## src/rtl/memcpy_burst_sequencer_if.sv

```systemverilog
// Command/response bundle between the memcpy burst sequencer and the host
// AXI master engines: paired read/write burst commands plus the write B
// response strobe used for credit return and error reporting.
interface memcpy_burst_sequencer_if;
    logic        rd_cmd_valid;
    logic        rd_cmd_ready;
    logic [63:0] rd_cmd_addr;
    logic [7:0]  rd_cmd_len;
    logic        wr_cmd_valid;
    logic        wr_cmd_ready;
    logic [63:0] wr_cmd_addr;
    logic [7:0]  wr_cmd_len;
    logic        wr_burst_done;
    logic        wr_burst_err;

    modport master (
        output rd_cmd_valid, rd_cmd_addr, rd_cmd_len,
        output wr_cmd_valid, wr_cmd_addr, wr_cmd_len,
        input  rd_cmd_ready, wr_cmd_ready, wr_burst_done, wr_burst_err
    );

    modport slave (
        input  rd_cmd_valid, rd_cmd_addr, rd_cmd_len,
        input  wr_cmd_valid, wr_cmd_addr, wr_cmd_len,
        output rd_cmd_ready, wr_cmd_ready, wr_burst_done, wr_burst_err
    );
endinterface

```

## src/rtl/memcpy_burst_sequencer.sv

```systemverilog
// Memcpy burst sequencer: splits a copy into AXI-legal bursts (max length,
// no 4 KB crossing on either address), issues each as a paired read/write
// command, limits bursts in flight and reports completion and errors.
module memcpy_burst_sequencer #(
    parameter int unsigned DATA_BYTES      = 64,
    parameter int unsigned MAX_BURST_BEATS = 64,
    parameter int unsigned MAX_OUTSTANDING = 8,
    parameter int unsigned CNT_WIDTH       = 16
) (
    input  logic                     clk,
    input  logic                     rst_n,
    input  logic                     pattern_memcpy_enable,
    input  logic [63:0]              pattern_source_address,
    input  logic [63:0]              pattern_target_address,
    input  logic [63:0]              pattern_total_number,
    memcpy_burst_sequencer_if.master bus,
    output logic                     pattern_memcpy_done,
    output logic                     memcpy_error,
    output logic [CNT_WIDTH-1:0]     burst_count,
    output logic                     busy
);

    localparam int unsigned OFS = $clog2(DATA_BYTES);
    localparam int unsigned OW  = $clog2(MAX_OUTSTANDING + 1);
    localparam logic [63:0] MAX_BYTES = 64'(MAX_BURST_BEATS * DATA_BYTES);
    localparam logic [63:0] BYTE_MASK = 64'(DATA_BYTES - 1);
    localparam logic [OW-1:0] OUT_MAX = OW'(MAX_OUTSTANDING);

    typedef enum logic [2:0] {
        S_IDLE,
        S_CALC,
        S_ISSUE,
        S_DRAIN,
        S_DONE
    } state_t;

    state_t          state_q, state_d;
    logic            en_q;
    logic [63:0]     src_q, tgt_q, rem_q, chunk_q;
    logic [7:0]      len_q;
    logic            rd_pend_q, wr_pend_q;
    logic [OW-1:0]   outst_q;
    logic            done_q, err_q;
    logic [CNT_WIDTH-1:0] cnt_q;

    logic            start;
    logic            rd_valid, wr_valid, rd_fire, wr_fire, issue;
    logic            stall, abort;
    logic [63:0]     src_room, tgt_room, chunk_d;
    logic [7:0]      len_d;

    assign start    = pattern_memcpy_enable && !en_q && (state_q == S_IDLE);
    assign stall    = (outst_q == OUT_MAX);
    // Abort only while neither half of the burst has been accepted; a
    // half-accepted burst must still complete its other command.
    assign abort    = err_q && rd_pend_q && wr_pend_q;
    assign src_room = 64'd4096 - {52'd0, src_q[11:0]};
    assign tgt_room = 64'd4096 - {52'd0, tgt_q[11:0]};

    // Burst size: smallest of remaining, max burst and both 4 KB page rooms.
    always_comb begin
        chunk_d = rem_q;
        if (chunk_d > MAX_BYTES) chunk_d = MAX_BYTES;
        if (chunk_d > src_room)  chunk_d = src_room;
        if (chunk_d > tgt_room)  chunk_d = tgt_room;
        len_d = 8'((chunk_d >> OFS) - 64'd1);
    end

    // State register.
    always_ff @(posedge clk or negedge rst_n) begin
        if (!rst_n) state_q <= S_IDLE;
        else        state_q <= state_d;
    end

    // Next-state logic and command handshakes.
    always_comb begin
        state_d  = state_q;
        rd_valid = 1'b0;
        wr_valid = 1'b0;
        rd_fire  = 1'b0;
        wr_fire  = 1'b0;
        issue    = 1'b0;
        case (state_q)
            S_IDLE: begin
                if (start) state_d = S_CALC;
            end
            S_CALC: begin
                if (err_q || rem_q == 64'd0) state_d = S_DRAIN;
                else                         state_d = S_ISSUE;
            end
            S_ISSUE: begin
                if (abort) begin
                    state_d = S_DRAIN;
                end else if (!stall) begin
                    rd_valid = rd_pend_q;
                    wr_valid = wr_pend_q;
                    rd_fire  = rd_valid && bus.rd_cmd_ready;
                    wr_fire  = wr_valid && bus.wr_cmd_ready;
                    if ((!rd_pend_q || rd_fire) && (!wr_pend_q || wr_fire)) begin
                        issue   = 1'b1;
                        state_d = S_CALC;
                    end
                end
            end
            S_DRAIN: begin
                if (outst_q == '0) state_d = S_DONE;
            end
            S_DONE: begin
                state_d = S_IDLE;
            end
            default: state_d = S_IDLE;
        endcase
    end

    // Copy datapath: latch on start, size in CALC, advance on issue.
    always_ff @(posedge clk or negedge rst_n) begin
        if (!rst_n) begin
            en_q      <= 1'b0;
            src_q     <= '0;
            tgt_q     <= '0;
            rem_q     <= '0;
            chunk_q   <= '0;
            len_q     <= '0;
            rd_pend_q <= 1'b0;
            wr_pend_q <= 1'b0;
            done_q    <= 1'b0;
            err_q     <= 1'b0;
            cnt_q     <= '0;
        end else begin
            en_q <= pattern_memcpy_enable;
            if (start) begin
                src_q  <= pattern_source_address;
                tgt_q  <= pattern_target_address;
                rem_q  <= pattern_total_number & ~BYTE_MASK;
                done_q <= 1'b0;
                err_q  <= 1'b0;
                cnt_q  <= '0;
            end else if (bus.wr_burst_done && bus.wr_burst_err) begin
                err_q <= 1'b1;
            end
            if (state_q == S_CALC && rem_q != 64'd0) begin
                chunk_q   <= chunk_d;
                len_q     <= len_d;
                rd_pend_q <= 1'b1;
                wr_pend_q <= 1'b1;
            end
            if (rd_fire) rd_pend_q <= 1'b0;
            if (wr_fire) wr_pend_q <= 1'b0;
            if (issue) begin
                src_q <= src_q + chunk_q;
                tgt_q <= tgt_q + chunk_q;
                rem_q <= rem_q - chunk_q;
                if (cnt_q != '1) cnt_q <= cnt_q + CNT_WIDTH'(1);
            end
            if (state_q == S_DONE) done_q <= 1'b1;
        end
    end

    // Bursts in flight: +1 on issue, -1 on B response, never below zero.
    always_ff @(posedge clk or negedge rst_n) begin
        if (!rst_n) begin
            outst_q <= '0;
        end else begin
            case ({issue, bus.wr_burst_done && outst_q != '0})
                2'b10:   outst_q <= outst_q + OW'(1);
                2'b01:   outst_q <= outst_q - OW'(1);
                default: outst_q <= outst_q;
            endcase
        end
    end

    assign bus.rd_cmd_valid    = rd_valid;
    assign bus.rd_cmd_addr     = src_q;
    assign bus.rd_cmd_len      = len_q;
    assign bus.wr_cmd_valid    = wr_valid;
    assign bus.wr_cmd_addr     = tgt_q;
    assign bus.wr_cmd_len      = len_q;
    assign pattern_memcpy_done = done_q;
    assign memcpy_error        = err_q;
    assign burst_count         = cnt_q;
    assign busy                = (state_q != S_IDLE);

endmodule
```

## src/flat_wrapper.sv

```systemverilog
// flat-port wrapper written by rule: the top's interface ports become plain ports
module memcpy_burst_sequencer_flat 
#(
    parameter int unsigned DATA_BYTES      = 64,
    parameter int unsigned MAX_BURST_BEATS = 64,
    parameter int unsigned MAX_OUTSTANDING = 8,
    parameter int unsigned CNT_WIDTH       = 16
)
  (clk, rst_n, pattern_memcpy_enable, pattern_source_address, pattern_target_address, pattern_total_number, pattern_memcpy_done, memcpy_error, burst_count, busy, bus_rd_cmd_valid, bus_rd_cmd_addr, bus_rd_cmd_len, bus_wr_cmd_valid, bus_wr_cmd_addr, bus_wr_cmd_len, bus_rd_cmd_ready, bus_wr_cmd_ready, bus_wr_burst_done, bus_wr_burst_err);
  memcpy_burst_sequencer_if bus_i ();
  input  logic clk;
  input  logic rst_n;
  input  logic pattern_memcpy_enable;
  input  logic [63:0] pattern_source_address;
  input  logic [63:0] pattern_target_address;
  input  logic [63:0] pattern_total_number;
  output logic pattern_memcpy_done;
  output logic memcpy_error;
  output logic [CNT_WIDTH-1:0] burst_count;
  output logic busy;
  output wire logic [$bits(bus_i.rd_cmd_valid)-1:0] bus_rd_cmd_valid;
  output wire logic [$bits(bus_i.rd_cmd_addr)-1:0] bus_rd_cmd_addr;
  output wire logic [$bits(bus_i.rd_cmd_len)-1:0] bus_rd_cmd_len;
  output wire logic [$bits(bus_i.wr_cmd_valid)-1:0] bus_wr_cmd_valid;
  output wire logic [$bits(bus_i.wr_cmd_addr)-1:0] bus_wr_cmd_addr;
  output wire logic [$bits(bus_i.wr_cmd_len)-1:0] bus_wr_cmd_len;
  input wire logic [$bits(bus_i.rd_cmd_ready)-1:0] bus_rd_cmd_ready;
  input wire logic [$bits(bus_i.wr_cmd_ready)-1:0] bus_wr_cmd_ready;
  input wire logic [$bits(bus_i.wr_burst_done)-1:0] bus_wr_burst_done;
  input wire logic [$bits(bus_i.wr_burst_err)-1:0] bus_wr_burst_err;
  assign bus_rd_cmd_valid = bus_i.rd_cmd_valid;
  assign bus_rd_cmd_addr = bus_i.rd_cmd_addr;
  assign bus_rd_cmd_len = bus_i.rd_cmd_len;
  assign bus_wr_cmd_valid = bus_i.wr_cmd_valid;
  assign bus_wr_cmd_addr = bus_i.wr_cmd_addr;
  assign bus_wr_cmd_len = bus_i.wr_cmd_len;
  assign bus_i.rd_cmd_ready = bus_rd_cmd_ready;
  assign bus_i.wr_cmd_ready = bus_wr_cmd_ready;
  assign bus_i.wr_burst_done = bus_wr_burst_done;
  assign bus_i.wr_burst_err = bus_wr_burst_err;
  memcpy_burst_sequencer #(.DATA_BYTES(DATA_BYTES), .MAX_BURST_BEATS(MAX_BURST_BEATS), .MAX_OUTSTANDING(MAX_OUTSTANDING), .CNT_WIDTH(CNT_WIDTH)) u_core (.clk(clk), .rst_n(rst_n), .pattern_memcpy_enable(pattern_memcpy_enable), .pattern_source_address(pattern_source_address), .pattern_target_address(pattern_target_address), .pattern_total_number(pattern_total_number), .bus(bus_i), .pattern_memcpy_done(pattern_memcpy_done), .memcpy_error(memcpy_error), .burst_count(burst_count), .busy(busy));
endmodule
```

## config.mk

```make
export PLATFORM = asap7
export DESIGN_NAME = memcpy_burst_sequencer_flat
export DESIGN_NICKNAME = d
export VERILOG_FILES = /design/src/rtl/memcpy_burst_sequencer_if.sv /design/src/rtl/memcpy_burst_sequencer.sv /design/src/flat_wrapper.sv
export SDC_FILE = /design/constraint.sdc
export NUM_CORES = 1
export LEC_CHECK = 0
export BUFFER_PORTS_ARGS = -buffer_cell BUFx4_ASAP7_75t_R
export CAP_MARGIN = 0
export CORE_ASPECT_RATIO = 0.6
export CORE_UTILIZATION = 45
export CORNER = TC
export CTS_CLUSTER_DIAMETER = 8
export DETAILED_ROUTE_END_ITERATION = 16
export GPL_ROUTABILITY_DRIVEN = 0
export PLACE_DENSITY = 0.71
export SYNTH_ARGS = -nofsm -noshare
export SYNTH_HDL_FRONTEND = slang
export SYNTH_SLANG_ARGS = --single-unit
```

## constraint.sdc

```tcl
# times in ps, capacitances in fF
create_clock -name clk -period 1710 [get_ports clk]
set_input_delay 85.5 -clock clk [delete_from_list [all_inputs] [get_ports clk]]
set_output_delay 85.5 -clock clk [all_outputs]
set_load 0.5 [all_outputs]
```

---- Yosys cells after proc, flatten, opt, wreduce, memory -nomap -nowiden ----
Cells that the tools add are included.
storage, ports and cells
  bits in registers ....................... 292
  logic and storage cells ................. 109
operators by class
  add/sub/neg operators ................... 9
  magnitude comparators ................... 3
  equality and inequality tests ........... 12
  mux-type cells .......................... 43
  reductions and logical operators ........ 29
operator list
  cell                                                                               count
  64-bit two-way mux                                                                 9
  64-bit adder                                                                       2
  64-bit greater-than comparator                                                     2
  64-bit by 13-bit greater-than comparator with 1-bit output, second input constant  1
  64-bit zero test                                                                   1
  64-bit nonzero test                                                                1
  64-bit subtractor                                                                  1
  16-bit two-way mux                                                                 3
  13-bit by 12-bit subtractor with 14-bit output, first input constant               2
  1-bit two-way mux                                                                  24
  16-bit by 1-bit adder with 16-bit output, second input constant                    1
  16-bit != test, second input constant                                              1
  3-bit two-way mux                                                                  5
  3-bit case mux with 4 select lines                                                 1
  2-bit nonzero test                                                                 6
  1-bit logical AND                                                                  10
  4-bit case mux with 2 select lines                                                 1
  8-bit by 1-bit subtractor with 8-bit output, second input constant                 1
  3-bit by 2-bit == test with 1-bit output, second input constant                    2
  4-bit by 1-bit adder with 4-bit output, second input constant                      1
  4-bit == test, second input constant                                               1
  4-bit zero test                                                                    1
  2-bit by 1-bit != test with 1-bit output, second input constant                    2
  4-bit AND reduction                                                                1
  12 further kinds                                                                   16

---- Depth between registers and ports, before layout ----
Gate-level depths: netlist of the first run.
  depth after elaboration ................. 9
  gate-level depth with buffers ........... 23
  depth with buffers taken out ............ 21

---- Least setup slack after synthesis of the first run ----
No wires, ideal clock.
  kind .................................... register -> register
  start point ............................. register u_core.rem_q[16]
  end point ............................... register u_core.chunk_q[4]
  library setup time ...................... 26.0 ps
  arrival ................................. 745.1 ps
  data required time ...................... 1,684.0 ps
  slack ................................... 939.0 ps
  stages on the path, launching flop included .. 20
  buffers on the path ..................... 2
  period minus slack after synthesis ...... 771.0 ps
  path through ............................ DFFASRHQNx1 -> AND5x1 -> AND5x1 -> NAND2x1 -> OR3x1 -> XNOR2x2 -> AND4x2 -> AND4x2 -> AOI211x1 -> OR5x1 -> NAND3x1 -> AOI221x1 -> OA211x2 -> OA211x2 -> OAI21x1 -> BUFx6f -> BUFx3 -> NAND2x1 -> OA211x2 -> AOI21x1
on the way
  longest elaborated chain between the ends .. 6
ends and longest elaborated chain
  item                                                        line                           source
  start, declared                                             memcpy_burst_sequencer.sv:39   logic [63:0] src_q, tgt_q, rem_q, chunk_q;
  start signal, assigned                                      memcpy_burst_sequencer.sv:134  rem_q <= pattern_total_number & ~BYTE_MASK;
  start signal, assigned                                      memcpy_burst_sequencer.sv:152  rem_q <= rem_q - chunk_q;
  64-bit by 13-bit greater-than comparator with 1-bit output  memcpy_burst_sequencer.sv:63   if (chunk_d > MAX_BYTES) chunk_d = MAX_BYTES;
  64-bit two-way mux                                          memcpy_burst_sequencer.sv:63
  64-bit greater-than comparator                              memcpy_burst_sequencer.sv:64   if (chunk_d > src_room) chunk_d = src_room;
  64-bit two-way mux                                          memcpy_burst_sequencer.sv:64
  64-bit greater-than comparator                              memcpy_burst_sequencer.sv:65   if (chunk_d > tgt_room) chunk_d = tgt_room;
  64-bit two-way mux                                          memcpy_burst_sequencer.sv:65
  end signal, assigned                                        memcpy_burst_sequencer.sv:142  chunk_q <= chunk_d;
  end, declared                                               memcpy_burst_sequencer.sv:39
Parallel ways exist; a longest one is shown, timed or not.
A chain may end at the register's enable or synchronous reset.

---- Worst setup path in the final report of the first run ----
  start point ............................. register u_core.rem_q[26]
  end point ............................... register u_core.len_q[5] (netlist: u_core.bus.rd_cmd_len[5])
on the way
  longest elaborated chain between the ends .. 7
ends and longest elaborated chain
  item                                                        line                           source
  64-bit by 13-bit greater-than comparator with 1-bit output  memcpy_burst_sequencer.sv:63
  64-bit two-way mux                                          memcpy_burst_sequencer.sv:63
  64-bit greater-than comparator                              memcpy_burst_sequencer.sv:64
  64-bit two-way mux                                          memcpy_burst_sequencer.sv:64
  64-bit greater-than comparator                              memcpy_burst_sequencer.sv:65
  64-bit two-way mux                                          memcpy_burst_sequencer.sv:65
  8-bit by 1-bit subtractor with 8-bit output                 memcpy_burst_sequencer.sv:66   len_d = 8'((chunk_d >> OFS) - 64'd1);
  end signal, assigned                                        memcpy_burst_sequencer.sv:143  len_q <= len_d;
  end, declared                                               memcpy_burst_sequencer.sv:40   logic [7:0] len_q;
Parallel ways exist; a longest one is shown, timed or not.

==> results_dict.tcl, run 1 <==
set metrics [dict create \
    rows 69 \
    internal_power_mw 0.708 \
    grt_pass1_vias 20788 \
    p_per_area_nw_per_um2 3840 \
    worstMarginPinSlew_ps 314 \
    p_sw_share_pct 42.1 \
    clkPwrFrac_pct 12.8 \
    nets 2780 \
    die_x_um 33.4 \
    r2r_slack_ps 781 \
    slew_violations 0 \
    cp_data_arrival_time_ps 1009 \
    async_reset_ff_share_pct 100 \
    ant_nets 0 \
    seq_power_share_pct 32.3 \
    route.detailed.drc 0 \
    grt_use_total_pct 13.0 \
    grt_first_pass_wirelength_um 11700 \
    fin_setup_tns_ps 0 \
    clockRootBuffer "BUFx8" \
    reg2reg_from "u_core.rem_q[26]" \
    path_class "flip-flop to flip-flop" \
    critPathLaunchType "flip-flop" \
    start_util_pct 45.6 \
    ff2ff_path_depth 17 \
    portBuffers 357 \
    hold_slack_ps 8.15 \
    min-delay-start "bus_rd_cmd_ready" \
    status "finished, final reports clean" \
    synth_flop_cell "DFFASRHQNx1" \
    r2r-end "u_core.bus.rd_cmd_len[5]" \
    switchingPower_mw 0.514 \
    cts_tree "built" \
    diodes 0 \
    fillers 3030 \
    hold_path.class "primary input to flip-flop" \
    ys_warn_count 1 \
    cts_inserted_buffers 19 \
    drtPass1Iterations 5 \
    ir_drop_mv 1.23 \
    area.growth.synth_to_final_pct 19.4 \
    final.setup_skew_ps 11.1 \
    min_path_cells 2 \
    cts_num_sinks 240 \
    routed-via-count 23871 \
    synth_area_per_cell_sq_um 0.128 \
    syn_inst 2080 \
    netlist_area_sq_um 267 \
    grt_max_degree 111 \
    setup_violations 0 \
    cellLeakagePower_nw 245 \
    yosysSeqAreaShare_pct 34.1 \
    synth-seq-cells 240 \
    grt-ovfl-total 0 \
    viasPerCell 8.65 \
    drt-total-wl_um 7860 \
    fin_crit_ps 929 \
    yosysUniqueCellTypes 50 \
    grt_setup_unrepaired "no" \
    worstPathMaxFanout 20 \
    drt_iter0_drc 704 \
    core_sq_um 584 \
    cts.clk_slew.worst_paths_ps 17 \
    final_cell_area_sq_um 318 \
    hpwl_um 5790 \
    hold_end "u_core.rd_pend_q" \
    cts.repair.resized 0 \
    worstSkewPairLatency_ps 93 \
    end_kind "flip-flop" \
    comb_power_share_pct 54.8 \
    max_freq_mhz 1080 \
    clock_path_buffers 3 \
    hold_viol_final 0 \
    num_io_pins 364 \
    critical_path_required_ps 1790 \
    wl_per_cell_um 2.85 \
    cts.htree.levels 1 \
    finalCritPeriodShare_pct 54.3 \
    die_height_um 20.9 \
    maxSlewHeadroom_pct 1.76 \
    place_area_sq_um 309 \
    maxCapViolations 0 \
    dieArea_sq_um 697 \
    drive_gt1_share_pct 29.3 \
]
-- cells in the final DEF (no fill, tap or decap), types with 4 or more instances in the layout --
master,netlist,routed
AOI22x1,18,18
OR5x1,31,31
AND3x1,83,83
AOI211x1,6,6
AO21x1,261,261
AO32x1,104,104
XNOR2x2,74,74
AO221x1,38,38
AO22x1,22,22
OR3x1,103,103
AOI21x1,42,42
AND4x1,47,47
NAND2x1,67,67
TIEHIx1,1,240
OR2x2,47,47
NOR2x1,53,53
XOR2x2,8,8
AND2x2,48,48
FAx1,8,8
MAJx2,30,30
OAI21x1,87,87
OR4x1,47,47
AO222x2,5,5
OAI22x1,6,6
BUFx6f,6,6
BUFx3,2,7
DFFASRHQNx1,240,240
NAND3x1,7,7
AND5x1,15,15
OA21x2,64,64
BUFx4,1,356
OA211x2,52,52
BUFx16f,0,16
INVx1,296,296
NOR3x1,4,4
-- power by group through the flow --
stage	Sequential [mW]	Combinational [mW]	Clock (mW)
final	0.395	0.670	0.157
after global routing	0.402	0.697	0.164
after CTS	0.392	0.666	0.158
after detailed placement	0.396	0.663	0
after global placement	0.392	0.656	0
after floorplan	0.350	0.545	0
-- metrics by stage --
stage                     instances  utilization, %  power, mW  setup slack, ps
after global routing           2759            54.5       1.26              765
after global placement         2722            52.9       1.05              823
after detailed placement       2722            52.9       1.06              811
after CTS                      2757            54.4       1.22              799
final                          2759            54.5       1.22              781
after floorplan                2319               -      0.896              939
-- state kept, by name, indices dropped and copies added (netlist names) --
name and flops:
u_core.bus.rd_cmd_addr 64, u_core.bus.wr_cmd_addr 64, u_core.rem_q 64, u_core.burst_count 16, u_core.chunk_q 13, u_core.bus.rd_cmd_len 7, u_core.outst_q 4, u_core.state_q 3
u_core.en_q 1, u_core.memcpy_error 1, u_core.pattern_memcpy_done 1, u_core.rd_pend_q 1, u_core.wr_pend_q 1
-- cells in the mapped netlist (4+ instances only) --
cell type	number	area (sq um)
INVx1	296	12.9
AO21x1	261	22.8
DFFASRHQNx1	240	91.0
BUFx2	125	9.11
AO32x1	104	12.1
OR3x1	103	9.01
OAI21x1	87	10.1
AND3x1	83	7.26
XNOR2x2	74	11.9
NAND2x1	67	5.86
OA21x2	64	6.53
NOR2x1	53	4.64
OA211x2	52	6.07
AND2x2	48	4.20
AND4x1	47	4.80
OR2x2	47	4.11
OR4x1	47	4.80
AOI21x1	42	4.90
AO221x1	38	5.54
OR5x1	31	3.62
MAJx2	30	3.94
AO22x1	22	2.89
AOI22x1	18	2.62
AND5x1	15	1.75
FAx1	8	1.63
XOR2x2	8	1.28
NAND3x1	7	1.12
AOI211x1	6	1.05
BUFx6f	6	0.875
OAI22x1	6	0.875
AO222x2	5	0.875
NOR3x1	4	0.642
-- per-layer routing --
layer,up-vias,track usage (%),routed length (um)
M1,8259,-,-
M2,12963,33.4,2820
M3,2297,22.8,3340
M4,344,5.32,1350
M5,6,2.93,339
M6,2,0,0
M7,-,0,0
-- kinds of logic after synthesis --
group	share of synthesized area, %
flops	34.1
fa+ha+maj	2.09
simple gates	19.9
compound gates	29.9
xor+xnor	5.06
buf+inv	8.92
other cells	0.0164
-- worst max-delay path by stage --
stage | start | end | slack, ps | cells after the start
final | u_core.rem_q[26] | u_core.bus.rd_cmd_len[5] | 781 | 17
after global routing | u_core.rem_q[26] | u_core.bus.rd_cmd_len[5] | 765 | 17
after CTS | u_core.rem_q[26] | u_core.bus.rd_cmd_len[5] | 799 | 17
after detailed placement | u_core.rem_q[16] | u_core.bus.rd_cmd_len[5] | 811 | 17
after global placement | u_core.rem_q[16] | u_core.bus.rd_cmd_len[5] | 823 | 17
after floorplan | u_core.rem_q[16] | u_core.chunk_q[4] | 939 | 19
-- area by class of cell --
class / instances / area (sq um) / area share [%]
inverter: 296 / 12.9 / 4.07
clock inverter: 15 / 2.92 / 0.916
tap: 173 / 5.04 / 1.58
tie: 240 / 10.5 / 3.30
timing repair buffer: 372 / 38.4 / 12.1
clock buffer: 19 / 5.66 / 1.78
multi-input combinational: 1404 / 152 / 47.7
sequential: 240 / 91.0 / 28.6
-- worst max-delay path: stages (launching register included) --
cell and delay (ps):
DFFASRHQNx1 83, AND4x1 70, AND4x1 50, NAND3x1 31, OR3x1 58, XNOR2x2 38, AND4x2 49, AND4x2 47
AOI211x1 37, OR5x1 78, NAND3x1 29, AOI221x1 23, OA211x2 49, OA211x2 45, OAI21x1 84, AOI21x1 49
OR4x1 45, OA211x2 36
-- timing repair --
action | in CTS | in global routing
setup buffers | 0 | 0
hold endpoints to repair | 1 | 10
hold buffers | 1 | 1
setup endpoints to repair | 0 | 0
(Power assumes the default switching activity.)
==> inputs of run 2 (changes only) <==
--- a/config.mk
+++ b/config.mk
@@ -13,7 +13,7 @@
 export CTS_CLUSTER_DIAMETER = 8
 export DETAILED_ROUTE_END_ITERATION = 16
 export GPL_ROUTABILITY_DRIVEN = 0
-export PLACE_DENSITY = 0.71
+export PLACE_DENSITY = 0.73
 export SYNTH_ARGS = -nofsm -noshare
 export SYNTH_HDL_FRONTEND = slang
 export SYNTH_SLANG_ARGS = --single-unit
==> constraint.sdc (replaced) <==
# times in ps, capacitances in fF
create_clock -name clk -period 836 [get_ports clk]
set_input_delay 41.8 -clock clk [delete_from_list [all_inputs] [get_ports clk]]
set_output_delay 41.8 -clock clk [all_outputs]
set_load 0.5 [all_outputs]
==> results_dict.tcl, run 2 (synthesis results as in run 1) <==
set metrics [dict create \
    wl_per_cell_um 2.64 \
    cpMaxStageDelayCell "DFFASRHQNx1" \
    critPathLaunchType "flip-flop" \
    worst_path_most_repeated_cell "OA211x2" \
    viasPerCell 8.30 \
    maxCapViolations 0 \
    cts.repair.resized 0 \
    rows 69 \
    clkPwrFrac_pct 12.4 \
    drt_iter0_drc 712 \
    p_sw_share_pct 41.2 \
    ir_drop_mv 3.02 \
    num_io_pins 364 \
    seq_power_share_pct 30.9 \
    layout_commonest_cell "BUFx4" \
    cp_top_family "simple AND/OR/NAND/NOR gates" \
    worstSkewPairLatency_ps 91 \
    clockRootBuffer "BUFx8" \
    maxSlewHeadroom_pct 9.72 \
    cp_data_arrival_time_ps 895 \
    hold_slack_ps 1.75 \
    p_per_area_nw_per_um2 7510 \
    portBuffers 357 \
    finalNonFillerCells 3025 \
    end_kind "flip-flop" \
    critical_path_required_ps 913 \
    grt_max_degree 155 \
    routed-via-count 25110 \
    drive_gt1_share_pct 35.9 \
    fin_setup_tns_ps 0 \
    layout_common_cells "356 x BUFx4, 296 x INVx1, 261 x AO21x1" \
    ant_nets 0 \
    cts_num_sinks 240 \
    comb_power_share_pct 56.7 \
    cts_tree "built" \
    hold_buffers 229 \
    max_stage_delay_ps 79 \
    final.setup_skew_ps 10.5 \
    grt_pass1_vias 21653 \
    finalCritPeriodShare_pct 97.8 \
    start_util_pct 45.6 \
    core_sq_um 584 \
    slew_violations 0 \
    switchingPower_mw 1.05 \
    grt_setup_unrepaired "no" \
    area.growth.synth_to_final_pct 26.8 \
    grt_first_pass_wirelength_um 11900 \
    internal_power_mw 1.49 \
    grt-ovfl-total 0 \
    route.detailed.drc 0 \
    diodes 0 \
    dieArea_sq_um 697 \
    fillers 2921 \
    grt_use_total_pct 13.1 \
    cts.clk_slew.worst_paths_ps 18 \
    status "finished, final reports clean" \
    critPathBufInv 2 \
    nets 3048 \
    final_cell_area_sq_um 338 \
    worstMarginPinSlew_ps 289 \
    clock_path_buffers 3 \
    crit_chain "AND4x1, AND5x1, NAND2x1, OR3x1, XOR2x2, AND4x2, AND4x2, AOI211x1, BUFx3, OR4x1, OA211x2, AOI221x1, OA211x2, AO22x1, OAI21x1, BUFx3, AO21x2, OR4x1, OA211x2" \
    fin_crit_ps 817 \
    place_area_sq_um 312 \
    cts_inserted_buffers 18 \
    cellLeakagePower_nw 266 \
    drtPass1Iterations 6 \
    drt-total-wl_um 7980 \
    die_x_um 33.4 \
    path_class "flip-flop to flip-flop" \
    hold_viol_final 0 \
    dp_cells 2750 \
    worstPathMaxFanout 10 \
    hpwl_um 5740 \
    setup_violations 0 \
    cts.htree.levels 1 \
    max_freq_mhz 1220 \
    cts_setup_buffers 0 \
    die_height_um 20.9 \
    hold_path.class "primary input to async pin" \
]
## run 2: cell types whose count changed in the layout (fill, tap and decap cells not counted), sizes merged
cell	previous run	this run
BUF	391	665
CKINVDC	5	4
INV	306	299
## run 2: routing by layer
layer / up-vias / wire length, um / track usage [%]
M3: 2512 / 3450 / 23.2
M5: 0 / 320 / 2.84
M1: 8793 / - / -
M2: 13457 / 2880 / 34.2
M4: 348 / 1330 / 4.62
M7: - / 0 / 0
M6: 0 / 0 / 0
## run 2: tightest hold or removal path, stage by stage
cell and delay (ps):
BUFx2 13, BUFx2 17, BUFx6f 18, BUFx6f 38
## run 2: cell type report
| type | instances | area (sq um) | share of cell area, % |
|---|---|---|---|
| timing repair buffer | 641 | 58.6 | 17.3 |
| clock buffer | 24 | 6.46 | 1.91 |
| tie | 240 | 10.5 | 3.10 |
| inverter | 296 | 12.9 | 3.83 |
| tap | 173 | 5.04 | 1.49 |
| multi-input combinational | 1404 | 152 | 44.9 |
| sequential | 240 | 91.0 | 26.9 |
| clock inverter | 7 | 1.71 | 0.504 |
## run 2: per-stage QoR
step,util [%],setup WS (ps),total power [mW]
2_1_floorplan,-,65.0,1.83
3_3_place_gp,53.4,49.6,2.17
3_5_place_dp,53.4,41.0,2.19
4_1_cts,57.6,31.4,2.52
5_1_grt,57.9,3.08,2.62
6_report,57.9,18.6,2.54
## run 2: worst paths after layout
check	startpoint	endpoint	slack, ps	cells past startpoint
hold reg to reg	u_core.bus.rd_cmd_len[2]	u_core.bus.rd_cmd_len[2]	58	1
hold / removal	rst_n	u_core.rem_q[4]	2	4
max in group asynchronous	rst_n	u_core.bus.wr_cmd_addr[47]	722	4
setup / recovery	u_core.rem_q[22]	u_core.bus.rd_cmd_len[5]	19	19
setup reg to reg	u_core.rem_q[22]	u_core.bus.rd_cmd_len[5]	19	19
min in group clk	pattern_target_address[58]	u_core.bus.wr_cmd_addr[58]	4	3
## run 2: power by group through the flow
| stage | logic [mW] | registers [mW] | clock network (mW) |
|---|---|---|---|
| floorplan | 1.12 | 0.716 | 0 |
| global placement | 1.39 | 0.779 | 0 |
| detailed placement | 1.40 | 0.784 | 0 |
| CTS | 1.43 | 0.778 | 0.317 |
| global route | 1.50 | 0.796 | 0.327 |
| finish | 1.44 | 0.785 | 0.315 |
==> inputs of run 3 (changes only) <==
--- a/config.mk
+++ b/config.mk
@@ -14,6 +14,7 @@
 export DETAILED_ROUTE_END_ITERATION = 16
 export GPL_ROUTABILITY_DRIVEN = 0
 export PLACE_DENSITY = 0.73
+export RECOVER_POWER = 100
 export SYNTH_ARGS = -nofsm -noshare
 export SYNTH_HDL_FRONTEND = slang
 export SYNTH_SLANG_ARGS = --single-unit
==> results_dict.tcl, run 3 (synthesis results as in run 1) <==
set metrics [dict create \
    status "complete, but fails checks" \
    violations "max-capacitance violations, max-slew violations" \
    hold_slack_ps 5.21 \
    finalCritPeriodShare_pct 97.6 \
    route.detailed.drc 0 \
    critical_path_required_ps 913 \
    drive_gt1_share_pct 35.9 \
    nets 3048 \
    max_freq_mhz 1230 \
    cts.clk_slew.worst_paths_ps 19 \
    drt_iter0_drc 710 \
    r2r_slack_ps 20 \
    grt-ovfl-total 0 \
    critPathLaunchType "flip-flop" \
    ant_nets 0 \
    fin_setup_tns_ps 0 \
    end_kind "flip-flop" \
    cts_inserted_buffers 18 \
    portBuffers 357 \
    routed-via-count 25043 \
    num_io_pins 364 \
    die_height_um 20.9 \
    start_util_pct 45.6 \
    hpwl_um 5740 \
    die_x_um 33.4 \
    cts_num_sinks 240 \
    grt_max_degree 155 \
    hold_path.class "primary input to flip-flop" \
    cp_data_arrival_time_ps 893 \
    cts_tree "built" \
    setup_violations 0 \
    cts_setup_buffers 0 \
    p_per_area_nw_per_um2 7520 \
    drt-total-wl_um 7980 \
    wirelength_m2_um 2890 \
    viasPerCell 8.28 \
    maxSlewHeadroom_pct -140 \
    diodes 0 \
    grt_first_pass_wirelength_um 11900 \
    fillers 2937 \
    worstMarginPinSlew_ps 768 \
    hold_viol_final 0 \
    final_util_pct 57.7 \
    layout_common_cells "356 x BUFx4, 296 x INVx1, 263 x BUFx2" \
    grt_setup_unrepaired "no" \
    wl_m4_um 1330 \
    drtPass1Iterations 4 \
    m3WireLength_um 3450 \
    clockRootBuffer "BUFx8" \
    fin_crit_ps 816 \
    cellLeakagePower_nw 264 \
    maxCapViolations 2 \
    worstPathMaxFanout 10 \
    cts.htree.levels 1 \
    grt_use_total_pct 13.1 \
    grt_pass1_vias 21653 \
    final.setup_skew_ps 9.81 \
    dieArea_sq_um 697 \
    path_class "flip-flop to flip-flop" \
    clock_path_buffers 3 \
    worstSkewPairLatency_ps 90 \
    wl_per_cell_um 2.64 \
    layout_commonest_cell "BUFx4" \
    area.growth.synth_to_final_pct 26.5 \
    core_sq_um 584 \
    rows 69 \
    slew_violations 385 \
    ir_drop_mv 2.97 \
]
[run 3: layer usage]
metal | vias up | part of all wire (%) | global-route usage [%]
M7 | - | 0 | 0
M6 | 0 | 0 | 0
M5 | 2 | 4.0 | 2.84
M4 | 342 | 17 | 4.62
M3 | 2427 | 43 | 23.2
M2 | 13479 | 36 | 34.2
M1 | 8793 | - | -
[run 3: power by group]
group          switching [mW]  internal (mW)  total, mW
clock                   0.146          0.169      0.315
sequential              0.233          0.552      0.785
combinational           0.666          0.771       1.44
[run 3: worst paths after layout]
kind / to / startpoint / depth (start not counted)
worst min-delay path: u_core.bus.wr_cmd_addr[58] / pattern_target_address[58] / 3
min in group asynchronous: u_core.bus.rd_cmd_addr[7] / rst_n / 4
worst max-delay path: u_core.bus.rd_cmd_len[5] / u_core.rem_q[22] / 19
max in group asynchronous: u_core.bus.wr_cmd_addr[47] / rst_n / 4
worst max register to register: u_core.bus.rd_cmd_len[5] / u_core.rem_q[22] / 19
worst min register to register: u_core.bus.rd_cmd_len[2] / u_core.bus.rd_cmd_len[2] / 1
[run 3: timing repair]
action	in CTS	in global routing
hold buffers	229	14
endpoints found under the hold margin	235	14
gates resized for setup	0	0
[run 3: area by class of cell]
cell class	count	area, sq um	share of cell area (%)
inverters	296	12.9	3.84
tie cells	240	10.5	3.11
clock inverters	7	1.71	0.505
flip-flops and latches	240	91.0	27.0
multi-input cells	1404	152	45.0
clock buffers	24	6.46	1.91
well taps	173	5.04	1.49
repair buffers	641	58.0	17.2
[run 3: critical path: stages (launching register included)]
cell	delay [ps]
DFFASRHQNx1	79
AND4x1	62
AND5x1	55
NAND2x1	35
OR3x1	50
XOR2x2	40
AND4x2	42
AND4x2	44
AOI211x1	20
BUFx3	35
OR4x1	46
OA211x2	43
AOI221x1	17
OA211x2	34
AO22x1	37
OAI21x1	15
BUFx3	31
AO21x2	37
OR4x1	38
OA211x2	36
[run 3: through the flow]
stage                     power [mW]  cell area, sq um  cells  worst slack (ps)
after floorplan                 1.83               277   2319              65.0
after global placement          2.17               312   2750              49.6
after detailed placement        2.19               312   2750              41.0
after CTS                       2.52               337   3010              31.4
after global routing            2.62               338   3025              3.61
final                           2.54               338   3025              20.0
